## src/rtl/uart_ctrl_pkg.sv

```systemverilog
// Shared definitions for the UART transmit scheduler: FSM encoding, baud codes
// and the default busy-rise timeout.
package uart_ctrl_pkg;

  typedef enum logic [1:0] {
    IDLE      = 2'd0,
    ISSUE     = 2'd1,
    WAIT_BUSY = 2'd2,
    WAIT_DONE = 2'd3
  } state_t;

  localparam logic [2:0] BAUD_0 = 3'd0;
  localparam logic [2:0] BAUD_1 = 3'd1;
  localparam logic [2:0] BAUD_2 = 3'd2;
  localparam logic [2:0] BAUD_3 = 3'd3;
  localparam logic [2:0] BAUD_4 = 3'd4;
  localparam logic [2:0] BAUD_5 = 3'd5;
  localparam logic [2:0] BAUD_6 = 3'd6;
  localparam logic [2:0] BAUD_7 = 3'd7;

  localparam int DEFAULT_TIMEOUT = 64;

endpackage

```

## src/rtl/uart_tx_scheduler_rr_select.sv

```systemverilog
// Combinational round-robin picker: first set req_valid bit at or above rr_ptr,
// wrapping around to bit 0.
module rr_select #(
  parameter int N_REQ = 4,
  parameter int PW    = $clog2(N_REQ)
) (
  input  logic [N_REQ-1:0] req_valid,
  input  logic [PW-1:0]    rr_ptr,
  output logic             any_grant,
  output logic [PW-1:0]    winner
);

  localparam logic [PW:0] N_W = (PW+1)'(N_REQ);

  logic [2*N_REQ-1:0] doubled;
  logic [N_REQ-1:0]   rotated;
  logic [PW-1:0]      offset;
  logic [PW:0]        sum;

  assign doubled = {req_valid, req_valid};

  // rotated[0] is the requester rr_ptr points at, so the lowest set bit wins.
  for (genvar gi = 0; gi < N_REQ; gi++) begin : g_rot
    assign rotated[gi] = doubled[gi + int'(rr_ptr)];
  end

  always_comb begin
    any_grant = |req_valid;
    offset    = '0;
    for (int k = N_REQ - 1; k >= 0; k--) begin
      if (rotated[k]) offset = PW'(k);
    end
    sum    = {1'b0, rr_ptr} + {1'b0, offset};
    winner = (sum >= N_W) ? (sum[PW-1:0] - N_W[PW-1:0]) : sum[PW-1:0];
  end

endmodule

```

## src/rtl/uart_tx_scheduler.sv

```systemverilog
// Round-robin scheduler that hands bytes from N_REQ requesters to a single UART
// transmitter, one frame at a time, with a timeout on the busy handshake.
module uart_tx_scheduler
  import uart_ctrl_pkg::*;
#(
  parameter int N_REQ   = 4,
  parameter int TIMEOUT = DEFAULT_TIMEOUT
) (
  input  logic               clk,
  input  logic               rst,
  input  logic               cfg_en,
  input  logic [2:0]         cfg_baud,
  input  logic [N_REQ-1:0]   req_valid,
  input  logic [8*N_REQ-1:0] req_data,
  output logic [N_REQ-1:0]   req_ack,
  input  logic               tx_busy,
  output logic [7:0]         tx_data,
  output logic               tx_wr,
  output logic               tx_en,
  output logic [2:0]         baud_select,
  output logic [2:0]         active_id,
  output logic               idle,
  output logic               timeout_err
);

  localparam int PW = $clog2(N_REQ);
  localparam int CW = (TIMEOUT > 2) ? $clog2(TIMEOUT) : 1;
  localparam logic [CW-1:0] CNT_TOP  = CW'(TIMEOUT - 1);
  localparam logic [PW-1:0] LAST_REQ = PW'(N_REQ - 1);

  state_t        state_reg, state_next;
  logic [PW-1:0] rr_ptr_reg;
  logic [CW-1:0] wait_cnt_reg;
  logic [7:0]    tx_data_reg;
  logic [2:0]    active_id_reg;
  logic [2:0]    baud_reg;
  logic          tx_en_reg;
  logic          timeout_err_reg;
  logic          warmup_reg;

  logic          any_grant;
  logic [PW-1:0] sel_winner;
  logic [7:0]    sel_data;
  logic          grant;
  logic          timeout_hit;
  logic          load_cfg;

  rr_select #(.N_REQ(N_REQ), .PW(PW)) u_rr_select (
    .req_valid (req_valid),
    .rr_ptr    (rr_ptr_reg),
    .any_grant (any_grant),
    .winner    (sel_winner)
  );

  always_comb begin
    sel_data = '0;
    for (int i = 0; i < N_REQ; i++) begin
      if (sel_winner == PW'(i)) sel_data = req_data[8*i +: 8];
    end
  end

  always_comb begin
    state_next  = state_reg;
    grant       = 1'b0;
    timeout_hit = 1'b0;
    case (state_reg)
      IDLE: begin
        // warmup_reg holds off grants for the first edge after reset release
        if (!warmup_reg && cfg_en && !tx_busy && any_grant) begin
          grant      = 1'b1;
          state_next = ISSUE;
        end
      end
      ISSUE: state_next = WAIT_BUSY;
      WAIT_BUSY: begin
        if (tx_busy) begin
          state_next = WAIT_DONE;
        end else if (wait_cnt_reg == CNT_TOP) begin
          timeout_hit = 1'b1;
          state_next  = IDLE;
        end
      end
      WAIT_DONE: if (!tx_busy) state_next = IDLE;
      default: state_next = IDLE;
    endcase
  end

  // Config is sampled on every edge that leaves the FSM in IDLE, so it takes
  // effect on IDLE entry and is frozen for the whole frame.
  assign load_cfg = (state_reg == IDLE) || (state_next == IDLE);

  always_ff @(posedge clk) begin
    if (rst) begin
      state_reg       <= IDLE;
      rr_ptr_reg      <= '0;
      wait_cnt_reg    <= '0;
      tx_data_reg     <= '0;
      active_id_reg   <= '0;
      baud_reg        <= '0;
      tx_en_reg       <= 1'b0;
      timeout_err_reg <= 1'b0;
      warmup_reg      <= 1'b1;
    end else begin
      state_reg       <= state_next;
      timeout_err_reg <= timeout_hit;
      warmup_reg      <= 1'b0;
      if (grant) begin
        tx_data_reg   <= sel_data;
        active_id_reg <= 3'(sel_winner);
        rr_ptr_reg    <= (sel_winner == LAST_REQ) ? '0 : sel_winner + 1'b1;
        wait_cnt_reg  <= '0;
      end else if (state_reg != IDLE && wait_cnt_reg != CNT_TOP) begin
        wait_cnt_reg  <= wait_cnt_reg + 1'b1;
      end
      if (load_cfg) begin
        baud_reg  <= cfg_baud;
        tx_en_reg <= cfg_en;
      end
    end
  end

  for (genvar gi = 0; gi < N_REQ; gi++) begin : g_ack
    assign req_ack[gi] = (state_reg == ISSUE) && (active_id_reg == 3'(gi));
  end

  assign tx_wr       = (state_reg == ISSUE);
  assign idle        = (state_reg == IDLE);
  assign tx_data     = tx_data_reg;
  assign active_id   = active_id_reg;
  assign baud_select = baud_reg;
  assign tx_en       = tx_en_reg;
  assign timeout_err = timeout_err_reg;

endmodule

```

## config.mk

```make
export PLATFORM = ihp-sg13g2
export DESIGN_NAME = uart_tx_scheduler
export DESIGN_NICKNAME = d
export VERILOG_FILES = /design/src/rtl/uart_ctrl_pkg.sv /design/src/rtl/uart_tx_scheduler_rr_select.sv /design/src/rtl/uart_tx_scheduler.sv
export SDC_FILE = /design/constraint.sdc
export NUM_CORES = 1
export LEC_CHECK = 0
export BUFFER_PORTS_ARGS = -buffer_cell sg13g2_buf_2
export CAP_MARGIN = 40
export CELL_PAD_IN_SITES_DETAIL_PLACEMENT = 0
export CELL_PAD_IN_SITES_GLOBAL_PLACEMENT = 1
export CORE_ASPECT_RATIO = 1.25
export CORE_MARGIN = 20
export CORE_UTILIZATION = 42
export CTS_CLUSTER_DIAMETER = 100
export CTS_CLUSTER_SIZE = 5
export DETAILED_ROUTE_END_ITERATION = 6
export GPL_TIMING_DRIVEN = 0
export PLACE_DENSITY = 0.9
export SLEW_MARGIN = 20
export SYNTH_ARGS = -nofsm -noshare
export SYNTH_HDL_FRONTEND = slang
export SYNTH_HIERARCHICAL = 1
export SYNTH_SLANG_ARGS = --single-unit
```

## constraint.sdc

```tcl
create_clock -name clk -period 2.13 [get_ports clk]
set_input_delay 0.426 -clock clk [delete_from_list [all_inputs] [get_ports clk]]
set_output_delay 0.426 -clock clk [all_outputs]
set_load 0.01 [all_outputs]
```

==> summary.txt, run 1 <==
STA
  • Setup_tns: 0 ps
  • Worst clock skew: 5.442 ps
  • Final min period: 1588 ps
  • Worst Slack Setup Final: 542.4 ps
  • Final Hold Fails: 0
  • Fmax: approximately 630 MHz
  • Pins over their fanout limit: 0
  • Final setup vio count: 0
  • Final Max Slew Viols: 0
  • Final period util: 74.54%
  • Slew @ Worst Pin: 335.4 ps
  • Unrepaired setup endpoints after global routing: no
  • Slew HR: between 80% and 90%

Yosys
  • Post-Synthesis Cells: 174
  • Avg Inst Size Synth: 16.51 sq um
  • Area contributors post-synth: dfrbpq_1, mux4_1, nand2_1
  • Register area share after synthesis: 44.35%
  • Synth area leader: dfrbpq_1
  • Top_reg_cell synth: dfrbpq_1
  • Flops & latches, synth: 26
  • Synth cell types: 36
  • Synth warn: 4
  • Post-synthesis cell area: around 0.0029 sq mm
  • Top cell type's share of synthesized area: 44.35%

Floorplan
  • DIE HEIGHT: 132.5 um
  • Starting Density: between 40% and 50%
  • Cell Rows: 23
  • Ports: 65
  • DIE AREA: around 0.015 sq mm
  • Taps Inserted: 0
  • Core area: 0.006385 sq mm
  • DIE WIDTH: between 100 and 150 um

Power
  • Psw: 0.0002067 W
  • Internal Power: slightly below 0.0009 W
  • Static leakage: 182.2 nW
  • Peak VDD IR: 0.001752 V
  • Sw Share: 19.02%
  • Overall Power: 0.001086 W
  • Reg power frac: 64.6%
  • Clk network pwr share: a little under a fifth
  • Pwr Density: approximately 290 mW/mm^2
  • Logic gate share of total power: 17.2%

Global routing
  • Metal3 Use GR: 10.21%
  • Busiest grt layer: Metal2
  • Total track usage: 6.036%
  • Vias in the first global route: around 1500
  • Metal2 Resource Use GR: 14.33%
  • First-pass GRT wire length: a little under 10 mm
  • Metal4 Use GR: 0%
  • Initial antenna violation count: 0
  • Largest net degree at the start of global routing: 9
  • Grt ovf: 0

Worst setup path
  • Critical path, cell by cell: buf_2, nand2b_1, a22oi_1, nor2_1, a221oi_1, buf_2, buf_1, mux4_1, nand2_1, a21oi_1
  • CP Capture Type: register
  • Crit path kind: input port to register
  • Slowest stage delay, CP: 310 ps
  • CP max stage cell: mux4_1
  • Critical Path Most Common Cell: buf_2
  • Worst setup SP type: input port
  • R2r startpoint: rr_ptr_reg[1]$_SDFFE_PP0P_
  • Worst EP arrival: 1670 ps
  • Crit path launch: req_valid[0]
  • Worst-path fanout max: 8
  • CP top delay family: buffers and inverters
  • CP Buf/Inv Count: 3
  • CP Data Required Time: 2210 ps

Place
  • Pre-CTS setup slack: around 330 ps
  • Placed inst area: between 0.003 and 0.004 sq mm
  • Port Buffer Count: 63
  • RePlAce Congestion: approximately 0.58
  • HPWL after DPL: about 5.3 mm

Layout
  • Multi-input logic area: 0.001364 sq mm
  • Number of diodes: 0
  • Post-route cell area: 0.003759 sq mm
  • Syn-to-layout area delta: 30.89%
  • Largest register FFs: 8
  • Seq. cell area: between 0.001 and 0.0015 sq mm
  • Layout Utilization: 58.88%
  • Layout cell share with drive strength beyond 1: 30.43%
  • Fillers: 357
  • # nets final: 319

CTS
  • Worst-skew pair later-pin latency: 200 ps
  • Post_cts resized: 0
  • Clk slew on worst S/H paths: approximately 50 ps
  • Post-CTS setup buffer count: 0
  • CTS tree: done
  • Hold_buf cts: 0
  • CTS max path bufs: 2
  • CTS sink cnt: 26
  • CTS buffer count: 5
  • Root Buffer: buf_4
  • H-tree depth: 2

Detailed routing
  • Antenna Nets Post-Route: 0
  • Routed WL per cell: ~23 um
  • Via/cell ratio: 5.250
  • Drt drc: 0
  • Detailed-router iteration count before antenna repair: 4
  • Final WL: roughly 6.4 mm
  • DRT iter0 DRCs: 72
  • Vias: 1449

Job
  • MaxCap Viol Count: 0

Run status
  • Outcome: complete, no violations

Hold path
  • Hold path start: tx_data[1]$_SDFFE_PP0P_
  • Type of the worst min-delay path: register to register
## layout by cell type (no fill, tap or decap), types with 2 or more instances in the layout
cell / instances
nor2_1: 8
buf_2: 67
nand2_1: 28
a221oi_1: 5
inv_1: 16
nand2b_1: 5
o21ai_1: 7
and2_1: 2
and3_1: 3
or2_1: 6
dfrbpq_1: 26
nor2b_1: 4
tiehi: 26
nor3_1: 8
a21oi_1: 16
a21o_1: 5
buf_4: 8
nor4_1: 2
buf_1: 10
mux4_1: 8
## layer usage
layer / part of all wire, % / wire (um) / up-vias
Metal5: 0 / 0 / -
Metal4: 1.6 / 105 / 0
Metal1: - / - / 804
Metal3: 47 / 3034 / 21
Metal2: 51 / 3271 / 624
## kinds of logic (layout without fill, tap and decap cells)
| logic type | Yosys count | in the layout | synth area share (%) |
|---|---|---|---|
| buffers and inverters | 27 | 104 | 7.644 |
| AOI/OAI and AO/OA | 34 | 34 | 12.38 |
| xor gates and xnor gates | 1 | 1 | 0.5054 |
| DFF | 26 | 26 | 44.35 |
| other | 2 | 27 | 0.5054 |
| muxes | 8 | 8 | 10.61 |
| and+or+nand+nor | 76 | 76 | 24.01 |
## worst reg2reg max path: cells and delay by family, from the launching register on
kind	cells	stage delay (ps)
simple gates	3	180
mux	1	310
compound gates	3	220
buf+inv	2	440
flops	1	250
## power groups by stage
stage / registers [W] / clock network [W] / logic, W
2_1_floorplan: 0.000711 / 0 / 0.000116
3_3_place_gp: 0.000710 / 0 / 0.000178
3_5_place_dp: 0.000712 / 0 / 0.000186
4_1_cts: 0.000702 / 0.000205 / 0.000187
5_1_grt: 0.000703 / 0.000227 / 0.000204
6_report: 0.000702 / 0.000198 / 0.000186
## cell type report
class,count,area share [%]
Clock inverter,2,0.2896
Clock buffer,5,1.931
Sequential cell,26,33.88
Inverter,16,2.510
Tie cell,27,5.212
Timing Repair Buffer,70,16.55
Multi-Input combinational cell,119,36.29
Buffer,11,3.330
## stage by stage
stage	cells	hold WS, ps
floorplan	199	273.2
global placement	262	283.0
detailed placement	269	293.3
CTS	276	307.2
global route	276	305.9
finish	276	305.2
## synthesized netlist by cell type, drive strengths merged, types with 7 or more instances
cell and n:
nand2 28, dfrbpq 26, a21oi 16, inv 16, buf 11, nor2 9
nor3 9, mux4 8, o21ai 7, or2 7
## path summary, 6_finish.rpt
| kind | end | depth (start not counted) | slack (ps) |
|---|---|---|---|
| max | tx_data[0]$_SDFFE_PP0P_ | 10 | 540 |
| min | tx_data[1]$_SDFFE_PP0P_ | 2 | 310 |
| max reg2reg | tx_data[0]$_SDFFE_PP0P_ | 9 | 610 |
| min reg2reg | tx_data[1]$_SDFFE_PP0P_ | 2 | 310 |
Power figures use the tool's default switching activity.
==> run 2: changes to the inputs <==
- CORE_UTILIZATION: 42 -> 39
- PLACE_DENSITY: 0.9 -> 0.84
- clock period: 2.13 -> 1.6 ns (I/O delays scaled with it)
==> summary.txt, run 2 (synthesis results as in run 1) <==
Run status
  • Outcome: complete, no violations

Worst setup path
  • R2r startpoint: rr_ptr_reg[1]$_SDFFE_PP0P_
  • Flop-to-flop setup slack: 210 ps (-400 ps)
  • R2r endpoint: tx_data[5]$_SDFFE_PP0P_
  • Worst EP arrival: 1130 ps (-540 ps)
  • Worst-path fanout max: 8 (unchanged)
  • CP Data Required Time: 1280 ps (-930 ps)
  • CP Capture Type: primary output
  • Reg2Reg Depth: 9 (unchanged)
  • Worst setup SP type: register
  • Crit path kind: register to primary output

Layout
  • Layout cell share with drive strength beyond 1: 30.80% (+0.36 points)
  • # nets final: 319 (unchanged)
  • Number of diodes: 0 (unchanged)
  • Largest register FFs: 8 (unchanged)
  • Final std cells w/o fill: 276 (unchanged)
  • Most frequent cells in the layout: buf_2, nand2_1, dfrbpq_1, tiehi
  • Layout Utilization: 54.32% (-4.6 points)
  • Fillers: 407 (+14%)
  • Most common cell after layout, fill and taps aside: buf_2
  • Syn-to-layout area delta: 30.95% (about the same)

Global routing
  • Grt ovf: 0 (unchanged)
  • Total track usage: 5.560% (-0.48 points)
  • Initial antenna violation count: 0 (unchanged)
  • Largest net degree at the start of global routing: 9 (unchanged)
  • Vias in the first global route: 1515 (-1.7%)
  • First-pass GRT wire length: 9.590 mm (-2.8%)

Floorplan
  • Core area: 0.006924 sq mm (+8.4%)
  • DIE WIDTH: 116.8 um (+2.4%)
  • DIE AREA: 0.01587 sq mm (+5.1%)
  • Ports: 65 (unchanged)
  • DIE HEIGHT: 135.9 um (+2.6%)
  • Taps Inserted: 0 (unchanged)
  • Starting Density: 41.48% (-3.5 points)
  • Cell Rows: 24 (+4.3%)

STA
  • Pins over their fanout limit: 0 (unchanged)
  • Worst clock skew: 3.964 ps (-1.477 ps)
  • Fmax: 691.0 MHz
  • Slew @ Worst Pin: 229.6 ps (-105.7 ps)
  • Final Hold Fails: 0 (unchanged)
  • Unrepaired setup endpoints after global routing: no
  • Final setup vio count: 0 (unchanged)
  • Slew HR: 90.84% (+4.2 points)
  • Worst Slack Setup Final: 152.9 ps (-389.5 ps)
  • Final min period: ~1400 ps
  • Worst hold slack: 217.1 ps (-88.09 ps)
  • Final Max Slew Viols: 0 (unchanged)
  • Final period util: ~90%

Detailed routing
  • Via/cell ratio: 5.062 (-3.6%)
  • Routed WL per cell: 22.48 um (-3.2%)
  • Antenna Nets Post-Route: 0 (unchanged)
  • Final WL: 6.205 mm (-3.2%)
  • DRT iter0 DRCs: 71 (-1.4%)
  • Vias: 1397 (-3.6%)
  • Detailed-router iteration count before antenna repair: 4 (unchanged)
  • Drt drc: 0 (unchanged)

Power
  • Peak VDD IR: 0.002944 V (+68%)
  • Static leakage: 214.3 nW (+18%)
  • Logic gate share of total power: 17.1% (about the same)
  • Pwr Density: 383.3 mW/mm^2 (+33%)
  • Sw Share: 18.74% (-0.28 points)
  • Reg power frac: 64.8% (+0.2 points)
  • Psw: 0.0002702 W (+31%)
  • Internal Power: 0.001171 W (+33%)
  • Clk network pwr share: 18.1% (about the same)

Place
  • Placed cell count: 269 (unchanged)
  • HPWL after DPL: 5.244 mm (-1.8%)
  • Pre-CTS setup slack: -116.5 ps (-447.2 ps)
  • RePlAce Congestion: 0.5973 (+2.2%)
  • Port Buffer Count: 63 (unchanged)

Job
  • MaxCap Viol Count: 0 (unchanged)

CTS
  • Root Buffer: buf_4
  • CTS tree: done
  • Hold_buf cts: 0 (unchanged)
  • CTS max path bufs: 2 (unchanged)
  • H-tree depth: 2 (unchanged)
  • Worst-skew pair later-pin latency: 200 ps (about the same)
  • CTS sink cnt: 26 (unchanged)
  • CTS buffer count: 5 (unchanged)
  • Clk slew on worst S/H paths: 50 ps (about the same)

Hold path
  • Hold Path Stages: 1 (-1)
  • Hold path start: rst
  • Worst Hold End: warmup_reg$_DFF_P_
  • Type of the worst min-delay path: input port to register
## run 2: changes by cell type in the layout (fill, tap and decap cells not counted)
cell	previous run	this run
buf_2	67	68
buf_1	10	9
## run 2: stage by stage
step                TNS [ps]  cell area [sq um]  power (W)
global route               0               3761   0.001504
floorplan                  0               3054   0.001101
CTS                        0               3759   0.001455
finish                     0               3761   0.001442
detailed placement    -547.5               3676   0.001194
global placement           0               3625   0.001184
## run 2: how the worst max path moves through the flow
stage | from | endpoint | depth (start not counted)
2_1_floorplan | req_valid[0] | tx_data[0]$_SDFFE_PP0P_ | 8
3_3_place_gp | req_valid[0] | tx_data[5]$_SDFFE_PP0P_ | 9
3_5_place_dp | req_valid[0] | tx_data[5]$_SDFFE_PP0P_ | 10
4_1_cts | rr_ptr_reg[1]$_SDFFE_PP0P_ | tx_data[5]$_SDFFE_PP0P_ | 9
5_1_grt | state_reg[1]$_SDFF_PP0_ | req_ack[1] | 8
6_report | state_reg[1]$_SDFF_PP0_ | req_ack[1] | 8
## run 2: layout make-up
cell class              count  area [sq um]  area share [%]
repair buffers             70         624.2           16.59
flip-flops and latches     26          1274           33.86
inverters                  16         94.35           2.508
plain buffers              11         125.2           3.329
multi-input cells         119          1364           36.28
tie cells                  27         196.0           5.210
clock buffers               5         72.58           1.930
clock inverters             2         10.89          0.2894
## run 2: what timing repair did
action / CTS / global route
setup buffers: 0 / 0
resized for setup: 0 / 1
setup endpoints to repair: 0 / 5
## run 2: power groups by stage
stage | combinational (W) | clock (W) | sequential, W
6_report | 0.000247 | 0.000260 | 0.000934
5_1_grt | 0.000270 | 0.000297 | 0.000936
4_1_cts | 0.000248 | 0.000273 | 0.000934
3_5_place_dp | 0.000247 | 0 | 0.000947
3_3_place_gp | 0.000238 | 0 | 0.000946
2_1_floorplan | 0.000154 | 0 | 0.000947
## run 2: worst max-delay path, cell delays in order, from the launching register on
cell,delay (ps)
dfrbpq_1,180
buf_4,70
buf_1,140
inv_1,70
nand2_1,100
inv_1,120
nand2_1,90
nor2_1,60
buf_2,90
## run 2: routing by layer
layer,up-vias,global-route usage [%],wire (um)
Metal4,0,0,36
Metal3,8,9.117,2907
Metal5,-,0,0
Metal2,580,13.79,3260
Metal1,809,-,-
==> run 3: changes to the inputs <==
- CTS_CLUSTER_DIAMETER: 100 -> 150
- GPL_TIMING_DRIVEN: 0 -> not set
==> summary.txt, run 3 (synthesis results as in run 1) <==
Run status
  • Outcome: complete, no violations

CTS
  • Hold_buf cts: 0 (unchanged)
  • Post-CTS setup buffer count: 0 (unchanged)
  • CTS sink cnt: 26 (unchanged)
  • Worst-skew pair later-pin latency: 190 ps (about the same)
  • H-tree depth: 2 (unchanged)
  • Clk slew on worst S/H paths: 50 ps (about the same)
  • CTS max path bufs: 2 (unchanged)
  • CTS tree: done
  • Post_cts resized: 0 (unchanged)
  • Root Buffer: buf_4
  • CTS buffer count: 5 (unchanged)

Layout
  • Fillers: 420 (+3.2%)
  • Most common cell after layout, fill and taps aside: buf_2
  • Number of diodes: 0 (unchanged)
  • # nets final: 312 (-2.2%)
  • Most frequent cells in the layout: buf_2, nand2_1, dfrbpq_1, tiehi
  • Layout Utilization: 53.01% (-1.3 points)
  • Layout cell share with drive strength beyond 1: 28.62% (-2.2 points)
  • Syn-to-layout area delta: 27.80%
  • Largest register FFs: 8 (unchanged)

Worst setup path
  • Crit path capture: rr_ptr_reg[1]$_SDFFE_PP0P_
  • CP Data Required Time: 1670 ps (+390 ps)
  • CP top delay family: buffers and inverters
  • Crit path kind: register to register
  • Reg2Reg Depth: 9 (unchanged)
  • Crit path launch: rr_ptr_reg[1]$_SDFFE_PP0P_
  • Worst-path fanout max: 7 (-1)
  • Worst EP arrival: 1350 ps (+220 ps)
  • CP Capture Type: register
  • R2r endpoint: rr_ptr_reg[1]$_SDFFE_PP0P_
  • Critical path, cell by cell: nand2_1, a22oi_1, nor2_1, a221oi_1, buf_4, buf_1, xor2_1, nor2_2, nor3_2
  • CP max stage cell: dfrbpq_1
  • Worst setup SP type: register
  • Flop-to-flop setup slack: 320 ps (+110 ps)
  • CP Buf/Inv Count: 2 (-3)
  • Slowest stage delay, CP: 260 ps (+80 ps)
  • R2r startpoint: rr_ptr_reg[1]$_SDFFE_PP0P_
  • Worst path depth: 9 (+1)

STA
  • Final min period: 1275 ps (-171.8 ps)
  • Final Max Slew Viols: 0 (unchanged)
  • Slew @ Worst Pin: 241.4 ps (+11.75 ps)
  • Slew HR: 90.37% (-0.47 points)
  • Pins over their fanout limit: 0 (unchanged)
  • Setup_tns: 0 ps (unchanged)
  • Final setup vio count: 0 (unchanged)
  • Final Hold Fails: 0 (unchanged)
  • Fmax: 784.1 MHz (+13%)
  • Unrepaired setup endpoints after global routing: no
  • Worst clock skew: 2.437 ps (-1.527 ps)
  • Final period util: 79.71% (-11 points)

Detailed routing
  • Metal2 WL: 3.139 mm (-3.7%)
  • Detailed-router iteration count before antenna repair: 4 (unchanged)
  • Drt drc: 0 (unchanged)
  • Routed WL per cell: 22.01 um (-2.1%)
  • DRT iter0 DRCs: 80 (+13%)
  • Antenna Nets Post-Route: 0 (unchanged)
  • DR WL Metal3: 2.756 mm (-5.2%)
  • Final WL: 5.922 mm (-4.6%)
  • Vias: 1379 (-1.3%)
  • WL Metal4: 26 um (-28%)
  • Via/cell ratio: 5.126 (+1.3%)

Global routing
  • Vias in the first global route: 1488 (-1.8%)
  • Largest net degree at the start of global routing: 9 (unchanged)
  • Initial antenna violation count: 0 (unchanged)
  • Grt ovf: 0 (unchanged)
  • First-pass GRT wire length: 9.381 mm (-2.2%)
  • Total track usage: 5.384% (-0.18 points)

Hold path
  • Type of the worst min-delay path: register to register

Floorplan
  • Taps Inserted: 0 (unchanged)
  • Core area: 0.006924 sq mm (unchanged)
  • DIE AREA: 0.01587 sq mm (unchanged)
  • Ports: 65 (unchanged)
  • Cell Rows: 24 (unchanged)
  • DIE WIDTH: 116.8 um (unchanged)
  • DIE HEIGHT: 135.9 um (unchanged)
  • Starting Density: 41.48% (unchanged)

Place
  • HPWL after DPL: 4.985 mm (-4.9%)
  • RePlAce Congestion: 0.5912 (-1.0%)
  • Port Buffer Count: 63 (unchanged)

Power
  • Peak VDD IR: 0.002680 V (-9.0%)
  • Pwr Density: 387.6 mW/mm^2 (+1.1%)
  • Static leakage: 216.2 nW (+0.87%)

Job
  • MaxCap Viol Count: 0 (unchanged)
[run 3: changes by cell type in the layout (fill, tap and decap cells not counted)]
cell   previous run  this run
buf_1             9        10
buf_2            68        63
buf_4             8         6
buf_8             1         0
[run 3: worst min path at each step]
stage / startpoint / end / slack, ps / cells after the start
after floorplan: wait_cnt_reg[4]$_SDFFE_PP0P_ / wait_cnt_reg[4]$_SDFFE_PP0P_ / 270 / 2
after global placement: wait_cnt_reg[4]$_SDFFE_PP0P_ / wait_cnt_reg[4]$_SDFFE_PP0P_ / 280 / 2
after detailed placement: wait_cnt_reg[4]$_SDFFE_PP0P_ / wait_cnt_reg[4]$_SDFFE_PP0P_ / 290 / 2
after CTS: cfg_baud[1] / baud_select[1]$_SDFFE_PP0P_ / 300 / 3
after global routing: cfg_baud[1] / baud_select[1]$_SDFFE_PP0P_ / 300 / 3
final: tx_data[2]$_SDFFE_PP0P_ / tx_data[2]$_SDFFE_PP0P_ / 300 / 2
[run 3: worst register-to-register path: cells and delay by family (launching register included)]
family / cells / stage delay, ps
buffers and inverters: 2 / 340
DFF: 1 / 260
and+or+nand+nor: 4 / 240
AOI/OAI and AO/OA: 2 / 170
xor gates and xnor gates: 1 / 150
[run 3: layout make-up]
| cell class | count | area [sq um] | share of cell area (%) |
|---|---|---|---|
| Clock buffer | 5 | 72.58 | 1.977 |
| Tie cell | 27 | 196.0 | 5.339 |
| Sequential cell | 26 | 1274 | 34.70 |
| Clock inverter | 2 | 10.89 | 0.2966 |
| Multi-Input combinational cell | 119 | 1364 | 37.17 |
| Inverter | 16 | 94.35 | 2.570 |
| Timing Repair Buffer | 74 | 658.6 | 17.94 |
[run 3: stage by stage]
| step | hold slack, ps | area [sq um] | power [W] | instances | setup WS [ps] |
|---|---|---|---|---|---|
| 2_1_floorplan | 273.2 | 3054 | 0.001101 | 199 | 332.6 |
| 3_3_place_gp | 284.0 | 3587 | 0.001179 | 262 | 175.5 |
| 3_5_place_dp | 288.5 | 3587 | 0.001182 | 262 | 169.4 |
| 4_1_cts | 296.7 | 3671 | 0.001438 | 269 | 304.6 |
| 5_1_grt | 296.4 | 3671 | 0.001490 | 269 | 207.9 |
| 6_report | 299.2 | 3671 | 0.001423 | 269 | 324.7 |
[run 3: per-layer routing]
layer   global-route usage [%]  part of all wire, %
Metal2                   13.05                   53
Metal3                   9.050                   47
Metal4                       0                 0.44
Metal5                       0                    0
[run 3: where the power goes]
part	internal [W]	switching, W	total (W)
Clock	0.000119	0.000135	0.000254
Sequential	0.000918	0.0000171	0.000935
Combinational	0.000126	0.000108	0.000234
Total	0.00116	0.000260	0.00142
